$ cat config.mk
export PLATFORM = asap7
export DESIGN_NAME = reaction_game_ctrl_flat
export DESIGN_NICKNAME = d
export VERILOG_FILES = /design/src/rtl/reaction_game_ctrl_if.sv /design/src/rtl/reaction_game_ctrl.sv /design/src/flat_wrapper.sv
export SDC_FILE = /design/constraint.sdc
export NUM_CORES = 1
export LEC_CHECK = 0
export CAP_MARGIN = 20
export CORE_MARGIN = 2.5
export CORE_UTILIZATION = 40
export CORNER = TC
export CTS_CLUSTER_SIZE = 16
export DETAILED_ROUTE_END_ITERATION = 8
export DONT_BUFFER_PORTS = 1
export PLACE_DENSITY = 0.69
export SLEW_MARGIN = 20
export SYNTH_ARGS = -nofsm -noshare
export SYNTH_HDL_FRONTEND = slang
export SYNTH_SLANG_ARGS = --single-unit
$ cat constraint.sdc
# times in ps, capacitances in fF
create_clock -name clk -period 280 [get_ports clk]
set_input_delay 0 -clock clk [delete_from_list [all_inputs] [get_ports clk]]
set_output_delay 0 -clock clk [all_outputs]
set_load 0.5 [all_outputs]
$ cat src/rtl/reaction_game_ctrl_if.sv
// Result hand-off channel between the reaction game controller and the SPI driver.
// Master offers tx_data with tx_valid; slave accepts with tx_ready.
interface reaction_game_ctrl_if;
    logic [7:0] tx_data;
    logic       tx_valid;
    logic       tx_ready;

    modport master (output tx_data, output tx_valid, input tx_ready);
    modport slave  (input tx_data, input tx_valid, output tx_ready);
endinterface

$ cat src/rtl/reaction_game_ctrl.sv
// Reaction-time game sequencer: random wait, LED stimulus, tick timing, result hand-off.
// Optional best-time tracking is enabled by defining REACTION_BEST_EN.
//
// state    | meaning
// IDLE     | waiting for start
// ARMED    | random wait running, LED off, a press is a false start
// TIMING   | LED on, counting ticks until press or 255-tick timeout
// REPORT   | result offered on tx channel until accepted
module reaction_game_ctrl #(
    parameter int unsigned TICK_DIV = 1000,
    parameter int unsigned MIN_WAIT = 50
) (
    input  logic                 clk,
    input  logic                 rst_n,
    input  logic                 start,
    input  logic                 button,
    output logic                 led_on,
    output logic [7:0]           time_out,
    output logic                 false_start,
    output logic                 busy,
    output logic [7:0]           best_time,
    reaction_game_ctrl_if.master tx
);

    localparam logic [15:0] PRESC_LOAD = 16'(TICK_DIV - 1);
    localparam logic [8:0]  MIN_WAIT_W = 9'(MIN_WAIT);

    typedef enum logic [1:0] {
        S_IDLE,
        S_ARMED,
        S_TIMING,
        S_REPORT
    } state_t;

    state_t      state_q;
    logic [7:0]  lfsr_q;
    logic [7:0]  lfsr_d;
    logic [15:0] presc_q;
    logic [8:0]  wait_q;
    logic [7:0]  count_q;
    logic        button_q;
    logic        led_on_q;
    logic        busy_q;
    logic        tx_valid_q;
    logic [7:0]  tx_data_q;
    logic [7:0]  time_out_q;
    logic        false_start_q;

    logic        press;
    logic        tick;
    logic        report_go;
    logic [7:0]  result_d;
    logic        false_d;

    assign lfsr_d = {lfsr_q[6:0], lfsr_q[7] ^ lfsr_q[5] ^ lfsr_q[4] ^ lfsr_q[3]};
    assign press  = button & ~button_q;
    assign tick   = (presc_q == 16'd0);

    // A press wins over the final tick, so a late press still reports FE rather than timeout.
    always_comb begin
        report_go = 1'b0;
        result_d  = count_q;
        false_d   = 1'b0;
        case (state_q)
            S_ARMED: begin
                if (press) begin
                    report_go = 1'b1;
                    result_d  = 8'h00;
                    false_d   = 1'b1;
                end
            end
            S_TIMING: begin
                if (press) begin
                    report_go = 1'b1;
                    result_d  = (count_q == 8'hFF) ? 8'hFE : count_q;
                end else if (tick && count_q == 8'hFE) begin
                    report_go = 1'b1;
                    result_d  = 8'hFF;
                end
            end
            default: ;
        endcase
    end

    always_ff @(posedge clk) begin
        if (!rst_n) begin
            state_q       <= S_IDLE;
            lfsr_q        <= 8'hA5;
            presc_q       <= PRESC_LOAD;
            wait_q        <= 9'd0;
            count_q       <= 8'd0;
            button_q      <= 1'b0;
            led_on_q      <= 1'b0;
            busy_q        <= 1'b0;
            tx_valid_q    <= 1'b0;
            tx_data_q     <= 8'h00;
            time_out_q    <= 8'h00;
            false_start_q <= 1'b0;
        end else begin
            lfsr_q   <= lfsr_d;
            button_q <= button;
            presc_q  <= tick ? PRESC_LOAD : presc_q - 16'd1;

            if (report_go) begin
                state_q       <= S_REPORT;
                led_on_q      <= 1'b0;
                tx_valid_q    <= 1'b1;
                tx_data_q     <= result_d;
                time_out_q    <= result_d;
                false_start_q <= false_d;
            end else begin
                case (state_q)
                    S_IDLE: begin
                        if (start) begin
                            state_q <= S_ARMED;
                            busy_q  <= 1'b1;
                            wait_q  <= MIN_WAIT_W + {2'b00, lfsr_q[6:0]};
                            presc_q <= PRESC_LOAD;
                        end
                    end
                    S_ARMED: begin
                        if (wait_q == 9'd0) begin
                            state_q  <= S_TIMING;
                            led_on_q <= 1'b1;
                            count_q  <= 8'd0;
                            presc_q  <= PRESC_LOAD;
                        end else if (tick) begin
                            wait_q <= wait_q - 9'd1;
                        end
                    end
                    S_TIMING: begin
                        if (tick) begin
                            count_q <= count_q + 8'd1;
                        end
                    end
                    S_REPORT: begin
                        if (tx.tx_ready) begin
                            state_q    <= S_IDLE;
                            tx_valid_q <= 1'b0;
                            busy_q     <= 1'b0;
                        end
                    end
                    default: state_q <= S_IDLE;
                endcase
            end
        end
    end

`ifdef REACTION_BEST_EN
    logic [7:0] best_q;

    always_ff @(posedge clk) begin
        if (!rst_n) begin
            best_q <= 8'hFF;
        end else if (report_go && !false_d && result_d != 8'hFF && result_d < best_q) begin
            best_q <= result_d;
        end
    end

    assign best_time = best_q;
`else
    assign best_time = 8'hFF;
`endif

    assign led_on      = led_on_q;
    assign busy        = busy_q;
    assign time_out    = time_out_q;
    assign false_start = false_start_q;
    assign tx.tx_valid = tx_valid_q;
    assign tx.tx_data  = tx_data_q;

endmodule

$ cat src/flat_wrapper.sv
// flat-port wrapper written by rule: the top's interface ports become plain ports
module reaction_game_ctrl_flat 
#(
    parameter int unsigned TICK_DIV = 1000,
    parameter int unsigned MIN_WAIT = 50
)
  (clk, rst_n, start, button, led_on, time_out, false_start, busy, best_time, tx_tx_data, tx_tx_valid, tx_tx_ready);
  reaction_game_ctrl_if tx_i ();
  input  logic clk;
  input  logic rst_n;
  input  logic start;
  input  logic button;
  output logic led_on;
  output logic [7:0] time_out;
  output logic false_start;
  output logic busy;
  output logic [7:0] best_time;
  output wire logic [$bits(tx_i.tx_data)-1:0] tx_tx_data;
  output wire logic [$bits(tx_i.tx_valid)-1:0] tx_tx_valid;
  input wire logic [$bits(tx_i.tx_ready)-1:0] tx_tx_ready;
  assign tx_tx_data = tx_i.tx_data;
  assign tx_tx_valid = tx_i.tx_valid;
  assign tx_i.tx_ready = tx_tx_ready;
  reaction_game_ctrl #(.TICK_DIV(TICK_DIV), .MIN_WAIT(MIN_WAIT)) u_core (.clk(clk), .rst_n(rst_n), .start(start), .button(button), .led_on(led_on), .time_out(time_out), .false_start(false_start), .busy(busy), .best_time(best_time), .tx(tx_i));
endmodule
# --- Yosys cells after proc, flatten, opt, wreduce, memory -nomap -nowiden ---
# Index checks and enable logic that the tools add are counted.
totals:
  ff_bits: 56
  input_bits: 5
  out_inout_bits: 28
  word_cells: 85
classes:
  add_sub_neg: 4
  n_eq_ne: 14
  mux: 32
  bitwise: 7
  reduce_logical: 17
op_table:
  columns: ["op", "n"]
  rows:
  - ["two-way mux 16 bit", 4]
  - ["two-way mux 8 bit", 6]
  - ["one-hot mux 16 bit (2 select lines)", 1]
  - ["one-hot mux 8 bit (2 select lines)", 2]
  - ["two-way mux 9 bit", 3]
  - ["one-hot mux 9 bit (2 select lines)", 1]
  - ["equality test 8 bit (second input constant)", 2]
  - ["logical NOT 16 bit", 1]
  - ["subtractor 16 x 1 -> 16 bit (second input constant)", 1]
  - ["AND reduction 4 bit", 3]
  - ["nonzero test 2 bit", 5]
  - ["logical NOT 9 bit", 1]
  - ["subtractor 9 x 1 -> 9 bit (second input constant)", 1]
  - ["adder 6 x 7 -> 8 bit (first input constant)", 1]
  - ["adder 8 x 1 -> 8 bit (second input constant)", 1]
  - ["two-way mux 1 bit", 8]
  - ["two-way mux 2 bit", 4]
  - ["!= test 2 x 1 -> 1 bit (second input constant)", 3]
  - ["!= test 2 bit (second input constant)", 3]
  - ["!= test 3 x 2 -> 1 bit (second input constant)", 2]
  - ["one-hot mux 2 bit (3 select lines)", 1]
  - ["AND reduction 5 bit", 1]
  - ["equality test 2 bit (second input constant)", 2]
  - ["one-hot mux 1 bit (2 select lines)", 2]
  - ["other kinds (10)", 15]

# --- Depth between registers and ports, before layout ---
# Gate-level depths: netlist of run 1.
logic_depth:
  depth_word: 7
  ltp_mapped: 8

# --- Worst setup path after synthesis of run 1 ---
# Ideal clock, no wire load.
synth_timing:
  path_kind: "reg2reg"
  start: "reg u_core.presc_q[2]"
  end: "reg u_core.presc_q[14]"
  arrival_time_ps: 283.0
  required_ps: 262.6
  setup_slack_ps: -20.4
  path_stages_with_launch: 7
  n_path_buf: 0
  period_less_slack_ps: 300.4
  path_cell_list: "DFFHQNx1 > AND5x2 > AND5x2 > AND4x2 > AND3x4 > XNOR2x1 > AND2x2"
synth_via:
  elab_chain_cells: 6
synth_lines:
  columns: ["item", "line", "rtl"]
  rows:
  - ["from (decl)", "reaction_game_ctrl.sv:38", "logic [15:0] presc_q;"]
  - ["from (signal assigned)", "reaction_game_ctrl.sv:102", "presc_q <= tick ? PRESC_LOAD : presc_q - 16'd1;"]
  - ["parallel branches: the longest is 5 deep, another holds subtractor 16 x 1 -> 16 bit", null, null]
  - ["two-way mux 16 bit (*)", "reaction_game_ctrl.sv:104", "if (report_go) begin"]
# Mark *: on every way between the ends.
# A chain may end at the register's enable or synchronous reset.

# --- Worst setup path in the final report of run 1 ---
layout_timing:
  start: "reg u_core.count_q[4]"
  end: "reg u_core.wait_q[7]"
layout_via:
  elab_chain_cells: 7
layout_lines:
  columns: ["item", "line", "rtl"]
  rows:
  - ["from (decl)", "reaction_game_ctrl.sv:40", "logic [7:0] count_q;"]
  - ["from (signal assigned)", "reaction_game_ctrl.sv:133", "count_q <= count_q + 8'd1;"]
  - ["equality test 8 bit", "reaction_game_ctrl.sv:76", "end else if (tick && count_q == 8'hFE) begin"]
  - ["logical AND 1 bit", "reaction_game_ctrl.sv:76", null]
  - ["two-way mux 1 bit", "reaction_game_ctrl.sv:76", null]
  - ["two-way mux 1 bit", "reaction_game_ctrl.sv:73", "if (press) begin"]
  - ["one-hot mux 1 bit (2 select lines)", "reaction_game_ctrl.sv:64", "case (state_q)"]
  - ["NOT 1 bit (no source line)", null, null]
  - ["AND reduction 5 bit (no source line)", null, null]
  - ["to (signal assigned)", "reaction_game_ctrl.sv:117", "wait_q <= MIN_WAIT_W + {2'b00, lfsr_q[6:0]};"]
  - ["to (signal assigned)", "reaction_game_ctrl.sv:128", "wait_q <= wait_q - 9'd1;"]
  - ["to (decl)", "reaction_game_ctrl.sv:39", "logic [8:0] wait_q;"]
# Every way passes these cells.

==> results by group, run 1 <==
Run status
  • Status: complete, but fails checks
  • Failing checks: hold timing, setup timing

Synthesis
  • Yosys reg bits: 56
  • Library cells used by synthesis: 34
  • Synth top area cells: DFFHQNx1 (37%), OA21x2 (6.4%), BUFx2 (4.3%), XNOR2x2 (4.0%), AND2x2 (3.9%)
  • Mapped Area: 44.6 µm²
  • Syn_area_per_cell: 0.129 µm²
  • Register area share after synthesis: 36.6%
  • Post-synth top area cell: DFFHQNx1
  • Yosys top cell area share: 36.6%
  • Syn Inst Count: 346
  • Ys Warns: 1

Detailed routing
  • Wire per inst: 1.67 µm
  • Post-detailed-route count of antenna-violating nets: 0
  • DRC: 0
  • Total Wirelength: 865 µm
  • Initial DRT Pass Iterations: 2
  • Starting DRT DRC Count: 27
  • Via Count: 3178
  • Vias per inst: 6.12

STA
  • Final Max Slew Viols: 0
  • Final worst path period need: 296 ps
  • Final hold viol count: 40
  • Least-Margin Pin Slew: 85.5 ps
  • Setup Skew: 9.29 ps
  • Worst slew margin: 73.3%
  • Fin crit share: 106%
  • Final setup vio count: 30
  • Worst Slack Setup Final: -16.2 ps
  • Fmax: 3380 MHz
  • Setup repair after global routing missed its margin: yes
  • Hold_ws: -66.1 ps

Pwr
  • Leakage Power: 55.5 nW
  • Pwr dens: 17700 mW/mm²
  • Max VDD drop: 7480 µV

GRT
  • Largest net degree at the start of global routing: 37
  • M3 track demand over resource: 9.06%
  • Global-route layer with the greatest usage: M2
  • Vias in the first global route: 3093
  • First-pass GRT wire length: 1400 µm
  • Grt M4 use: 1.41%
  • GRT Resource Usage Total: 4.28%
  • M2 Track Usage GR: 9.29%
  • GRT overflow: 0

Floorplan
  • CORE AREA: 107 µm²
  • Die width: 15.6 µm
  • Die area: 242 µm²
  • Io pins: 33
  • Die extent in y: 15.6 µm
  • Initial Util: 41.5%
  • Row count: 38

Placement
  • Placed cell count: 451
  • Cell Area, Placed: 49.6 µm²
  • Port bufs: 0
  • RD Place Congestion: 0.530
  • Detailed Place HPWL: 605 µm
  • Place WS: -9.13 ps

Critical path
  • Critical Path Source: u_core.count_q[4]$_SDFFE_PN0P_
  • Crit path max fanout: 11
  • Worst reg-to-reg path cell count: 7
  • Startpoint Class: flop
  • Critical Path End: u_core.wait_q[7]$_SDFFE_PN0P_
  • Worst Path Required: 330 ps
  • Kind of critical path: flop to flop
  • CP endpoint kind: flop
  • Reg-to-Reg Start: u_core.count_q[4]$_SDFFE_PN0P_
  • R2r setup slk: -16 ps
  • Arrival time at the worst endpoint: 346 ps
  • FF-to-FF End: u_core.wait_q[7]$_SDFFE_PN0P_

Final layout
  • Fill cells: 512
  • Diodes inserted: 0
  • Final #Nets: 447
  • Area growth, synth to finish: 25.0%
  • Non-Filler Instances: 519
  • Share of cells above drive strength 1: 50.6%
  • Commonest non-fill, non-tap cells in the layout: DFFHQNx1 (56), BUFx2 (55), BUFx3 (54)
  • Commonest non-fill, non-tap cell in the layout: DFFHQNx1
  • Post-route cell area: 55.8 µm²

Hold path
  • Hold Path Class: primary input to flop

Clocking
  • Num CTS Buffers: 5
  • # clock sinks: 56
  • Later-pin clock latency in the skew report: 64 ps
  • CTS max path bufs: 2
  • CTS Hold Bufs: 50
  • CTS HTree Levels: 2
  • Clock root buffer master: BUFx2
  • CTS tree: built
  • Clk pin slew, worst setup/hold paths: 59 ps

Flow run
  • Max cap viols: 0
cell usage after synthesis (all sizes together):
library cell,instances
INV,33
AND2,20
AOI21,12
AO21,14
OA211,8
OAI21,4
OR4,10
OR2,10
OA21,28
AOI211,1
NAND2,20
AO33,1
AO31,1
AOI22,1
BUF,32
XNOR2,12
NOR2,20
OR3,11
AND3,23
AO32,4
TIEHI,1
AND5,5
AND4,12
DFFHQN,56
OA31,1
XOR2,6
worst min path at each step:
stage / startpoint / end / slack, ps / depth (start not counted)
floorplan: button / u_core.button_q$_SDFF_PN0_ / 7 / 1
global placement: rst_n / u_core.lfsr_q[5]$_SDFF_PN1_ / -0.8 / 1
detailed placement: rst_n / u_core.lfsr_q[7]$_SDFF_PN1_ / -0.9 / 1
CTS: rst_n / u_core.tx.tx_data[7]$_SDFFE_PN0P_ / -71 / 1
global route: rst_n / u_core.count_q[5]$_SDFFE_PN0P_ / -73 / 1
finish: rst_n / u_core.count_q[1]$_SDFFE_PN0P_ / -66 / 1
cell type report:
cell class	count	area, µm²	share of cell area (%)
clock buffers	6	0.802	1.44
flip-flops and latches	56	16.3	29.3
tie cells	8	0.350	0.628
repair buffers	113	9.68	17.4
well taps	76	2.22	3.97
clock inverters	2	0.437	0.785
multi-input cells	225	24.5	43.9
inverters	33	1.44	2.59
power by group:
group	switching [mW]	internal, mW
sequential	0.0207	0.290
combinational	0.242	0.290
clock	0.0852	0.0595
sequential cells by signal (all words and copies together), names as in the netlist:
signal              cells
u_core.tx.tx_data       8
u_core.presc_q         16
u_core.busy             1
u_core.tx.tx_valid      1
u_core.lfsr_q           8
u_core.wait_q           9
u_core.false_start      1
u_core.led_on           1
u_core.button_q         1
u_core.count_q          8
u_core.state_q          2
kinds of logic after synthesis:
kind of cell    after synthesis  synth area share [%]
other cells                   1                0.0981
simple gates                131                  29.2
flops                        56                  36.6
xor+xnor                     18                  6.51
compound gates               75                  18.5
buf+inv                      65                  8.99
through the flow:
step	hold WS [ps]	power [mW]	utilization, %	TNS, ps
finish	-66.1	0.988	51.9	-254
global route	-72.9	1.02	51.9	-456
detailed placement	-0.861	0.810	46.1	-118
CTS	-71.0	0.983	51.5	-269
floorplan	7.04	0.705	-	-191
global placement	-0.846	0.806	46.1	-69.9
metal layers:
metal	vias to the layer above	routed length (µm)
M1	1349	-
M2	1691	363
M3	116	424
M4	22	61
M5	0	15
M6	0	0
M7	-	0
critical path, stage by stage, from the launching register on:
cell and delay (ps):
DFFHQNx1 65, OR3x1 36, OR4x1 39, OR3x2 45
OAI21x1 24, BUFx6f 27, OR4x1 19, AO32x1 24
timing repair:
| action | 4_1_cts | 5_1_grt |
|---|---|---|
| endpoints found under the setup margin | 31 | 35 |
| gates cloned | 1 | 0 |
| hold endpoints to repair | 56 | 40 |
| gates resized for setup | 6 | 3 |
| pin swaps | 21 | 9 |
| setup buffers | 6 | 3 |
Note: power is estimated with default switching activity, not from simulation.
==> run 2: changes to the inputs <==
--- a/config.mk
+++ b/config.mk
@@ -5,6 +5,7 @@
 export SDC_FILE = /design/constraint.sdc
 export NUM_CORES = 1
 export LEC_CHECK = 0
+export ABC_AREA = 1
 export CAP_MARGIN = 20
 export CORE_MARGIN = 2.5
 export CORE_UTILIZATION = 40
==> results by group, run 2 <==
Critical path
  • Startpoint Class: flop (unchanged)
  • Arrival time at the worst endpoint: 325 ps (was 346 ps)
  • Critical Path Most Common Cell: NAND2x1 (was OR4x1)
  • Worst Path Required: 327 ps (was 330 ps)
  • CP Depth: 8 (was 7)
  • CP endpoint kind: flop (unchanged)
  • Crit-path cells: BUFx3, NAND2x1, NOR2x1, NAND2x1, NOR3x1, AOI21x1, NAND2x1, AOI21x1 (was OR3x1, OR4x1, OR3x2, OAI21x1, BUFx6f, OR4x1, AO32x1)
  • Kind of critical path: flop to flop (unchanged)
  • Crit path buf inv count: 1 (unchanged)
  • CP max stage cell: DFFHQNx1 (unchanged)
  • Crit-path max cell delay: 70 ps (was 65 ps)
  • Crit path max fanout: 8 (was 11)
  • Cell family with most CP delay: simple AND/OR/NAND/NOR gates (unchanged)
  • Worst reg-to-reg path cell count: 8 (was 7)
  • R2r setup slk: 2 ps (was -16 ps)

GRT
  • Largest net degree at the start of global routing: 19 (was 37)
  • First-pass GRT wire length: 1400 µm (unchanged)
  • GRT overflow: 0 (unchanged)
  • GRT Resource Usage Total: 3.99% (was 4.28%)
  • Vias in the first global route: 2989 (was 3093)

Placement
  • Cell Area, Placed: 52.6 µm² (was 49.6 µm²)
  • Place WS: 1.61 ps (was -9.13 ps)
  • Detailed Place HPWL: 642 µm (was 605 µm)
  • RD Place Congestion: 0.523 (was 0.530)
  • Placed cell count: 486 (was 451)
  • Port bufs: 0 (unchanged)

Pwr
  • Sw Pwr: 0.450 mW (was 0.348 mW)
  • Clock share of power: 14.9% (was 14.7%)
  • Max VDD drop: 5190 µV (was 7480 µV)
  • Cell Int Power: 0.615 mW (was 0.639 mW)
  • Register share of total power: 29.8% (was 31.4%)
  • Leakage Power: 50.5 nW (was 55.5 nW)
  • Comb power frac: 55.4% (was 53.9%)
  • Pwr dens: 18800 mW/mm² (was 17700 mW/mm²)
  • Sw Ratio: 42.3% (was 35.3%)

Clocking
  • CTS max path bufs: 2 (unchanged)
  • # clock sinks: 56 (unchanged)
  • Clk pin slew, worst setup/hold paths: 31 ps (was 59 ps)
  • Later-pin clock latency in the skew report: 61 ps (was 64 ps)
  • Clock root buffer master: BUFx4 (was BUFx2)
  • CTS HTree Levels: 2 (unchanged)
  • Num CTS Buffers: 5 (unchanged)
  • CTS tree: built (unchanged)

Synthesis
  • Synth async-reset ratio: 0% (unchanged)
  • Synth top area cells: DFFHQNx1 (33%), NAND2x1 (9.2%), NOR2x1 (7.3%), AOI21x1 (7.1%), OAI21x1 (5.7%) (was DFFHQNx1 (37%), OA21x2 (6.4%), BUFx2 (4.3%), XNOR2x2 (4.0%), AND2x2 (3.9%))
  • Library cells used by synthesis: 31 (was 34)
  • Mapped Area: 49.2 µm² (was 44.6 µm²)
  • Syn_area_per_cell: 0.124 µm² (was 0.129 µm²)
  • Ys Warns: 1 (unchanged)
  • Yosys top cell area share: 33.2% (was 36.6%)
  • Most used DFF post-synth: DFFHQNx1 (unchanged)
  • Yosys reg bits: 56 (unchanged)
  • Post-synth top area cell: DFFHQNx1 (unchanged)
  • Syn Inst Count: 396 (was 346)
  • Count leader, synth: DFFHQNx1 (unchanged)
  • Synth top cells by count: DFFHQNx1 (56), NAND2x1 (52), INVx1 (51), NOR2x1 (41), AOI21x1 (30) (was DFFHQNx1 (56), INVx1 (33), OA21x2 (28), BUFx2 (26))
  • Register area share after synthesis: 33.2% (was 36.6%)

Detailed routing
  • DRC: 0 (unchanged)
  • Vias per inst: 6.10 (was 6.12)
  • Starting DRT DRC Count: 22 (was 27)
  • Post-detailed-route count of antenna-violating nets: 0 (unchanged)
  • Wire per inst: 1.63 µm (was 1.67 µm)
  • Total Wirelength: 857 µm (was 865 µm)
  • Via Count: 3210 (was 3178)
  • Initial DRT Pass Iterations: 2 (unchanged)

Flow run
  • Max cap viols: 0 (unchanged)

STA
  • Setup repair after global routing missed its margin: yes (unchanged)
  • Worst slew margin: 52.0% (was 73.3%)
  • Fin crit share: 99.2% (was 106%)
  • Final hold viol count: 0 (was 40)
  • Setup Skew: 4.63 ps (was 9.29 ps)
  • Worst Slack Setup Final: 2.17 ps (was -16.2 ps)
  • Final setup vio count: 0 (was 30)
  • Least-Margin Pin Slew: 154 ps (was 85.5 ps)
  • Fmax: 3600 MHz (was 3380 MHz)
  • Final Max Slew Viols: 0 (unchanged)
  • Final worst path period need: 278 ps (was 296 ps)

Final layout
  • Diodes inserted: 0 (unchanged)
  • Share of cells above drive strength 1: 27.8% (was 50.6%)
  • Register with the most flip-flops: u_core.presc_q (unchanged)
  • Commonest non-fill, non-tap cells in the layout: DFFHQNx1 (56), INVx1 (50), NAND2x1 (49) (was DFFHQNx1 (56), BUFx2 (55), BUFx3 (54))
  • Top flop regs: u_core.presc_q (16), u_core.wait_q (9) (unchanged)
  • Post-route cell area: 56.7 µm² (was 55.8 µm²)
  • Max FFs per register: 16 (unchanged)
  • Final #Nets: 451 (was 447)
  • Commonest non-fill, non-tap cell in the layout: DFFHQNx1 (unchanged)
  • Non-Filler Instances: 526 (was 519)
  • Layout Utilization: 47.7% (was 51.9%)
  • Area growth, synth to finish: 15.4% (was 25.0%)

Run status
  • Status: complete, no violations (was complete, but fails checks)

Floorplan
  • CORE AREA: 119 µm² (was 107 µm²)
  • Die area: 259 µm² (was 242 µm²)
  • Io pins: 33 (unchanged)
  • Row count: 40 (was 38)
  • Die extent in y: 16.1 µm (was 15.6 µm)
  • Initial Util: 41.3% (was 41.5%)
  • Die width: 16.1 µm (was 15.6 µm)

Hold path
  • Hold Path Class: primary input to flop (unchanged)
  • Hold path cells: 5 (was 1)
-- run 2: through the flow --
stage	TNS [ps]	hold slack [ps]	power, mW
6_report	0	3.31	1.07
3_5_place_dp	0	-2.42	0.875
4_1_cts	0	1.86	1.04
3_3_place_gp	0	-2.44	0.872
2_1_floorplan	-22.7	7.06	0.774
5_1_grt	-131	3.87	1.11
-- run 2: cell families (layout without fill, tap and decap cells) --
kind of cell / after synthesis / count (layout) / synth area share, %
buffers and inverters: 82 / 124 / 9.52
xor gates and xnor gates: 19 / 19 / 6.20
and+or+nand+nor: 147 / 148 / 30.1
DFF: 56 / 56 / 33.2
AOI/OAI and AO/OA: 91 / 91 / 20.9
other: 1 / 8 / 0.0889
-- run 2: final timing paths --
check	start	end
worst min register to register	u_core.tx.tx_data[1]$_SDFFE_PN0P_	u_core.tx.tx_data[1]$_SDFFE_PN0P_
worst max register to register	u_core.presc_q[14]$_SDFF_PN0_	u_core.led_on$_SDFFE_PP0P_
worst min-delay path	tx_tx_ready	u_core.state_q[0]$_SDFFE_PN0P_
worst max-delay path	u_core.presc_q[14]$_SDFF_PN0_	u_core.led_on$_SDFFE_PP0P_
-- run 2: worst register-to-register path, delay by kind of cell (launching register included) --
| kind | cells | stage delay [ps] |
|---|---|---|
| buf+inv | 1 | 28 |
| flops | 1 | 70 |
| compound gates | 2 | 55 |
| simple gates | 5 | 111 |
-- run 2: power by group through the flow --
stage	Clock, mW	Sequential [mW]	Combinational (mW)
2_1_floorplan	0	0.334	0.440
3_3_place_gp	0	0.329	0.543
3_5_place_dp	0	0.329	0.545
4_1_cts	0.160	0.318	0.560
5_1_grt	0.168	0.319	0.622
6_report	0.158	0.317	0.590
-- run 2: layout make-up --
class | count | area (µm²)
fillers | 614 | 62.2
multi-input cells | 258 | 28.5
flip-flops and latches | 56 | 16.3
repair buffers | 62 | 5.57
inverters | 55 | 2.49
well taps | 80 | 2.33
clock buffers | 7 | 1.15
tie cells | 8 | 0.350
-- run 2: metal layers --
layer  wire [µm]  GRT usage [%]  share of wire, %  up-vias
M6             0              0                 0        0
M4            54           1.32               6.3       17
M2           381           9.62                44     1742
M1             -              -                 -     1337
M7             0              0                 0        -
M5            14          0.761               1.6        0
M3           406           7.62                47      114
-- run 2: what timing repair did --
item                                    in CTS  in global routing
gates resized for setup                      0                  3
gates cloned                                 0                  1
setup buffers                                1                 17
hold endpoints to repair                    39                  0
endpoints found under the setup margin       4                 40
hold buffers                                14                  0
pin swaps                                    1                 14
==> run 3: changes to the inputs <==
--- a/config.mk
+++ b/config.mk
@@ -14,6 +14,7 @@
 export DETAILED_ROUTE_END_ITERATION = 8
 export DONT_BUFFER_PORTS = 1
 export PLACE_DENSITY = 0.69
+export REMOVE_ABC_BUFFERS = 1
 export SLEW_MARGIN = 20
 export SYNTH_ARGS = -nofsm -noshare
 export SYNTH_HDL_FRONTEND = slang
==> results by group, run 3 (synthesis results as in run 2) <==
Floorplan
  • Die extent in y: 16.1 µm (unchanged)
  • Die width: 16.1 µm (unchanged)
  • CORE AREA: 119 µm² (unchanged)
  • Initial Util: 41.3% (unchanged)
  • Io pins: 33 (unchanged)
  • Row count: 40 (unchanged)
  • Die area: 259 µm² (unchanged)

Final layout
  • Commonest non-fill, non-tap cell in the layout: DFFHQNx1 (unchanged)
  • Footprint of the multi-input gates: 28.5 µm² (unchanged)
  • Share of cells above drive strength 1: 27.3% (was 27.8%)
  • Non-Filler Instances: 523 (was 526)
  • Commonest non-fill, non-tap cells in the layout: DFFHQNx1 (55), INVx1 (51), NAND2x1 (48) (was DFFHQNx1 (56), INVx1 (50), NAND2x1 (49))
  • Fill cells: 590 (was 614)
  • Register with the most flip-flops: u_core.presc_q (unchanged)
  • Area growth, synth to finish: 13.8% (was 15.4%)
  • Final #Nets: 447 (was 451)
  • Layout Utilization: 47.0% (was 47.7%)
  • Register Area: 16.3 µm² (about the same)
  • Max FFs per register: 16 (unchanged)
  • Diodes inserted: 0 (unchanged)
  • Top flop regs: u_core.presc_q (16), u_core.wait_q (9) (unchanged)

Critical path
  • Worst reg-to-reg path cell count: 9 (was 8)
  • R2r setup slk: 7 ps (was 2 ps)
  • CP endpoint kind: flop (unchanged)
  • Worst Path Required: 329 ps (was 327 ps)
  • Reg-to-Reg Start: u_core.state_q[0]$_SDFFE_PN0P_ (was u_core.presc_q[14]$_SDFF_PN0_)
  • Crit path max fanout: 11 (was 8)
  • Startpoint Class: flop (unchanged)
  • Arrival time at the worst endpoint: 321 ps (was 325 ps)
  • Kind of critical path: flop to flop (unchanged)
  • FF-to-FF End: u_core.false_start$_SDFFE_PN0P_ (was u_core.led_on$_SDFFE_PP0P_)

STA
  • Fin crit share: 97.3% (was 99.2%)
  • Setup repair after global routing missed its margin: yes (unchanged)
  • Fmax: 3670 MHz (was 3600 MHz)
  • Final Max Slew Viols: 0 (unchanged)
  • Worst slew margin: 58.7% (was 52.0%)
  • Final setup vio count: 0 (unchanged)
  • Least-Margin Pin Slew: 132 ps (was 154 ps)
  • Final worst path period need: 273 ps (was 278 ps)
  • Final hold viol count: 0 (unchanged)
  • Worst Slack Setup Final: 7.48 ps (was 2.17 ps)
  • Setup Skew: 5.36 ps (was 4.63 ps)

Flow run
  • Max cap viols: 0 (unchanged)

Placement
  • Place WS: 2.68 ps (was 1.61 ps)
  • RD Place Congestion: 0.585 (was 0.523)
  • Placed cell count: 490 (was 486)
  • Port bufs: 0 (unchanged)
  • Detailed Place HPWL: 629 µm (was 642 µm)

GRT
  • GRT overflow: 0 (unchanged)
  • First-pass GRT wire length: 1320 µm (was 1400 µm)
  • GRT Resource Usage Total: 3.77% (was 3.99%)
  • Vias in the first global route: 2845 (was 2989)
  • Largest net degree at the start of global routing: 17 (was 19)

Pwr
  • Pwr dens: 18300 mW/mm² (was 18800 mW/mm²)
  • Max VDD drop: 7390 µV (was 5190 µV)
  • Leakage Power: 48.7 nW (was 50.5 nW)
  • Final Total Pwr: 1.02 mW (was 1.07 mW)

Detailed routing
  • Starting DRT DRC Count: 35 (was 22)
  • Via Count: 3119 (was 3210)
  • Post-detailed-route count of antenna-violating nets: 0 (unchanged)
  • Initial DRT Pass Iterations: 2 (unchanged)
  • Total Wirelength: 816 µm (was 857 µm)
  • DRC: 0 (unchanged)
  • Vias per inst: 5.96 (was 6.10)
  • Wire per inst: 1.56 µm (was 1.63 µm)

Clocking
  • Later-pin clock latency in the skew report: 61 ps (about the same)
  • # clock sinks: 56 (unchanged)
  • CTS max path bufs: 2 (unchanged)
  • Clk pin slew, worst setup/hold paths: 32 ps (was 31 ps)
  • Clock root buffer master: BUFx4 (unchanged)
  • CTS tree: built (unchanged)
  • CTS HTree Levels: 2 (unchanged)
  • Num CTS Buffers: 5 (unchanged)

Hold path
  • Hold Path Origin: tx_tx_ready (unchanged)
  • Hold Path Class: primary input to flop (unchanged)
  • Hold path cells: 5 (unchanged)
  • WHS Endpoint: u_core.state_q[0]$_SDFFE_PN0P_ (unchanged)

Run status
  • Status: complete, no violations (unchanged)
-- run 3: cell count changes in the layout (fill, tap and decap cells not counted), sizes merged --
cell,previous run,this run
INV,55,56
BUF,69,65
-- run 3: how the worst max path moves through the flow --
stage	from	endpoint	cells past startpoint
after CTS	u_core.presc_q[0]$_SDFF_PN1_	u_core.presc_q[9]$_SDFF_PN1_	9
after detailed placement	u_core.state_q[1]$_SDFFE_PN0P_	u_core.wait_q[0]$_SDFFE_PN0P_	7
final	u_core.state_q[0]$_SDFFE_PN0P_	u_core.false_start$_SDFFE_PN0P_	9
after global routing	u_core.presc_q[3]$_SDFF_PN0_	u_core.wait_q[7]$_SDFFE_PN0P_	9
after global placement	u_core.wait_q[2]$_SDFFE_PN0P_	u_core.count_q[7]$_SDFFE_PN0P_	7
after floorplan	u_core.state_q[0]$_SDFFE_PN0P_	u_core.led_on$_SDFFE_PP0P_	8
-- run 3: layout make-up --
type,instances,area share [%]
timing repair buffer,58,9.23
clock buffer,7,1.17
multi-input combinational,258,51.0
tie,8,0.625
tap,80,4.17
inverter,55,4.43
clock inverter,1,0.182
sequential,56,29.2
-- run 3: repair_timing --
item                                    4_1_cts  5_1_grt
hold buffers                                 14        0
hold endpoints to repair                     33        0
pin swaps                                     1        4
setup buffers                                 2        8
gates cloned                                  0        1
endpoints found under the setup margin        5       29
resized for setup                             1        5
-- run 3: power breakdown --
part	leakage, nW	internal, mW	switching [mW]
combinational	35.4	0.241	0.346
clock	0.861	0.0420	0.0756
sequential	12.4	0.291	0.0266
total	48.7	0.573	0.449
-- run 3: metal layers --
layer  vias up  wire [µm]  GRT usage, %
M7           -          0             0
M6           0          0             0
M5           0         17         0.913
M4          22         50          1.48
M3          92        394          7.42
M2        1675        354          8.45
M1        1330          -             -
-- run 3: critical path: stages (launching register included) --
cell,delay (ps)
DFFHQNx1,65
INVx3,21
NOR2x1,18
INVx2,12
AO21x1,27
INVx2,14
AOI21x1,29
BUFx6f,34
AO21x1,20
AND2x2,19
-- run 3: stage by stage --
step,area [µm²],setup TNS [ps],hold WS (ps)
6_report,55.9,0,4.93
5_1_grt,55.9,-4.20,4.05
4_1_cts,54.8,0,2.70
3_5_place_dp,52.8,0,-2.23
3_3_place_gp,52.8,0,-2.24
2_1_floorplan,47.3,-3077,-5.29
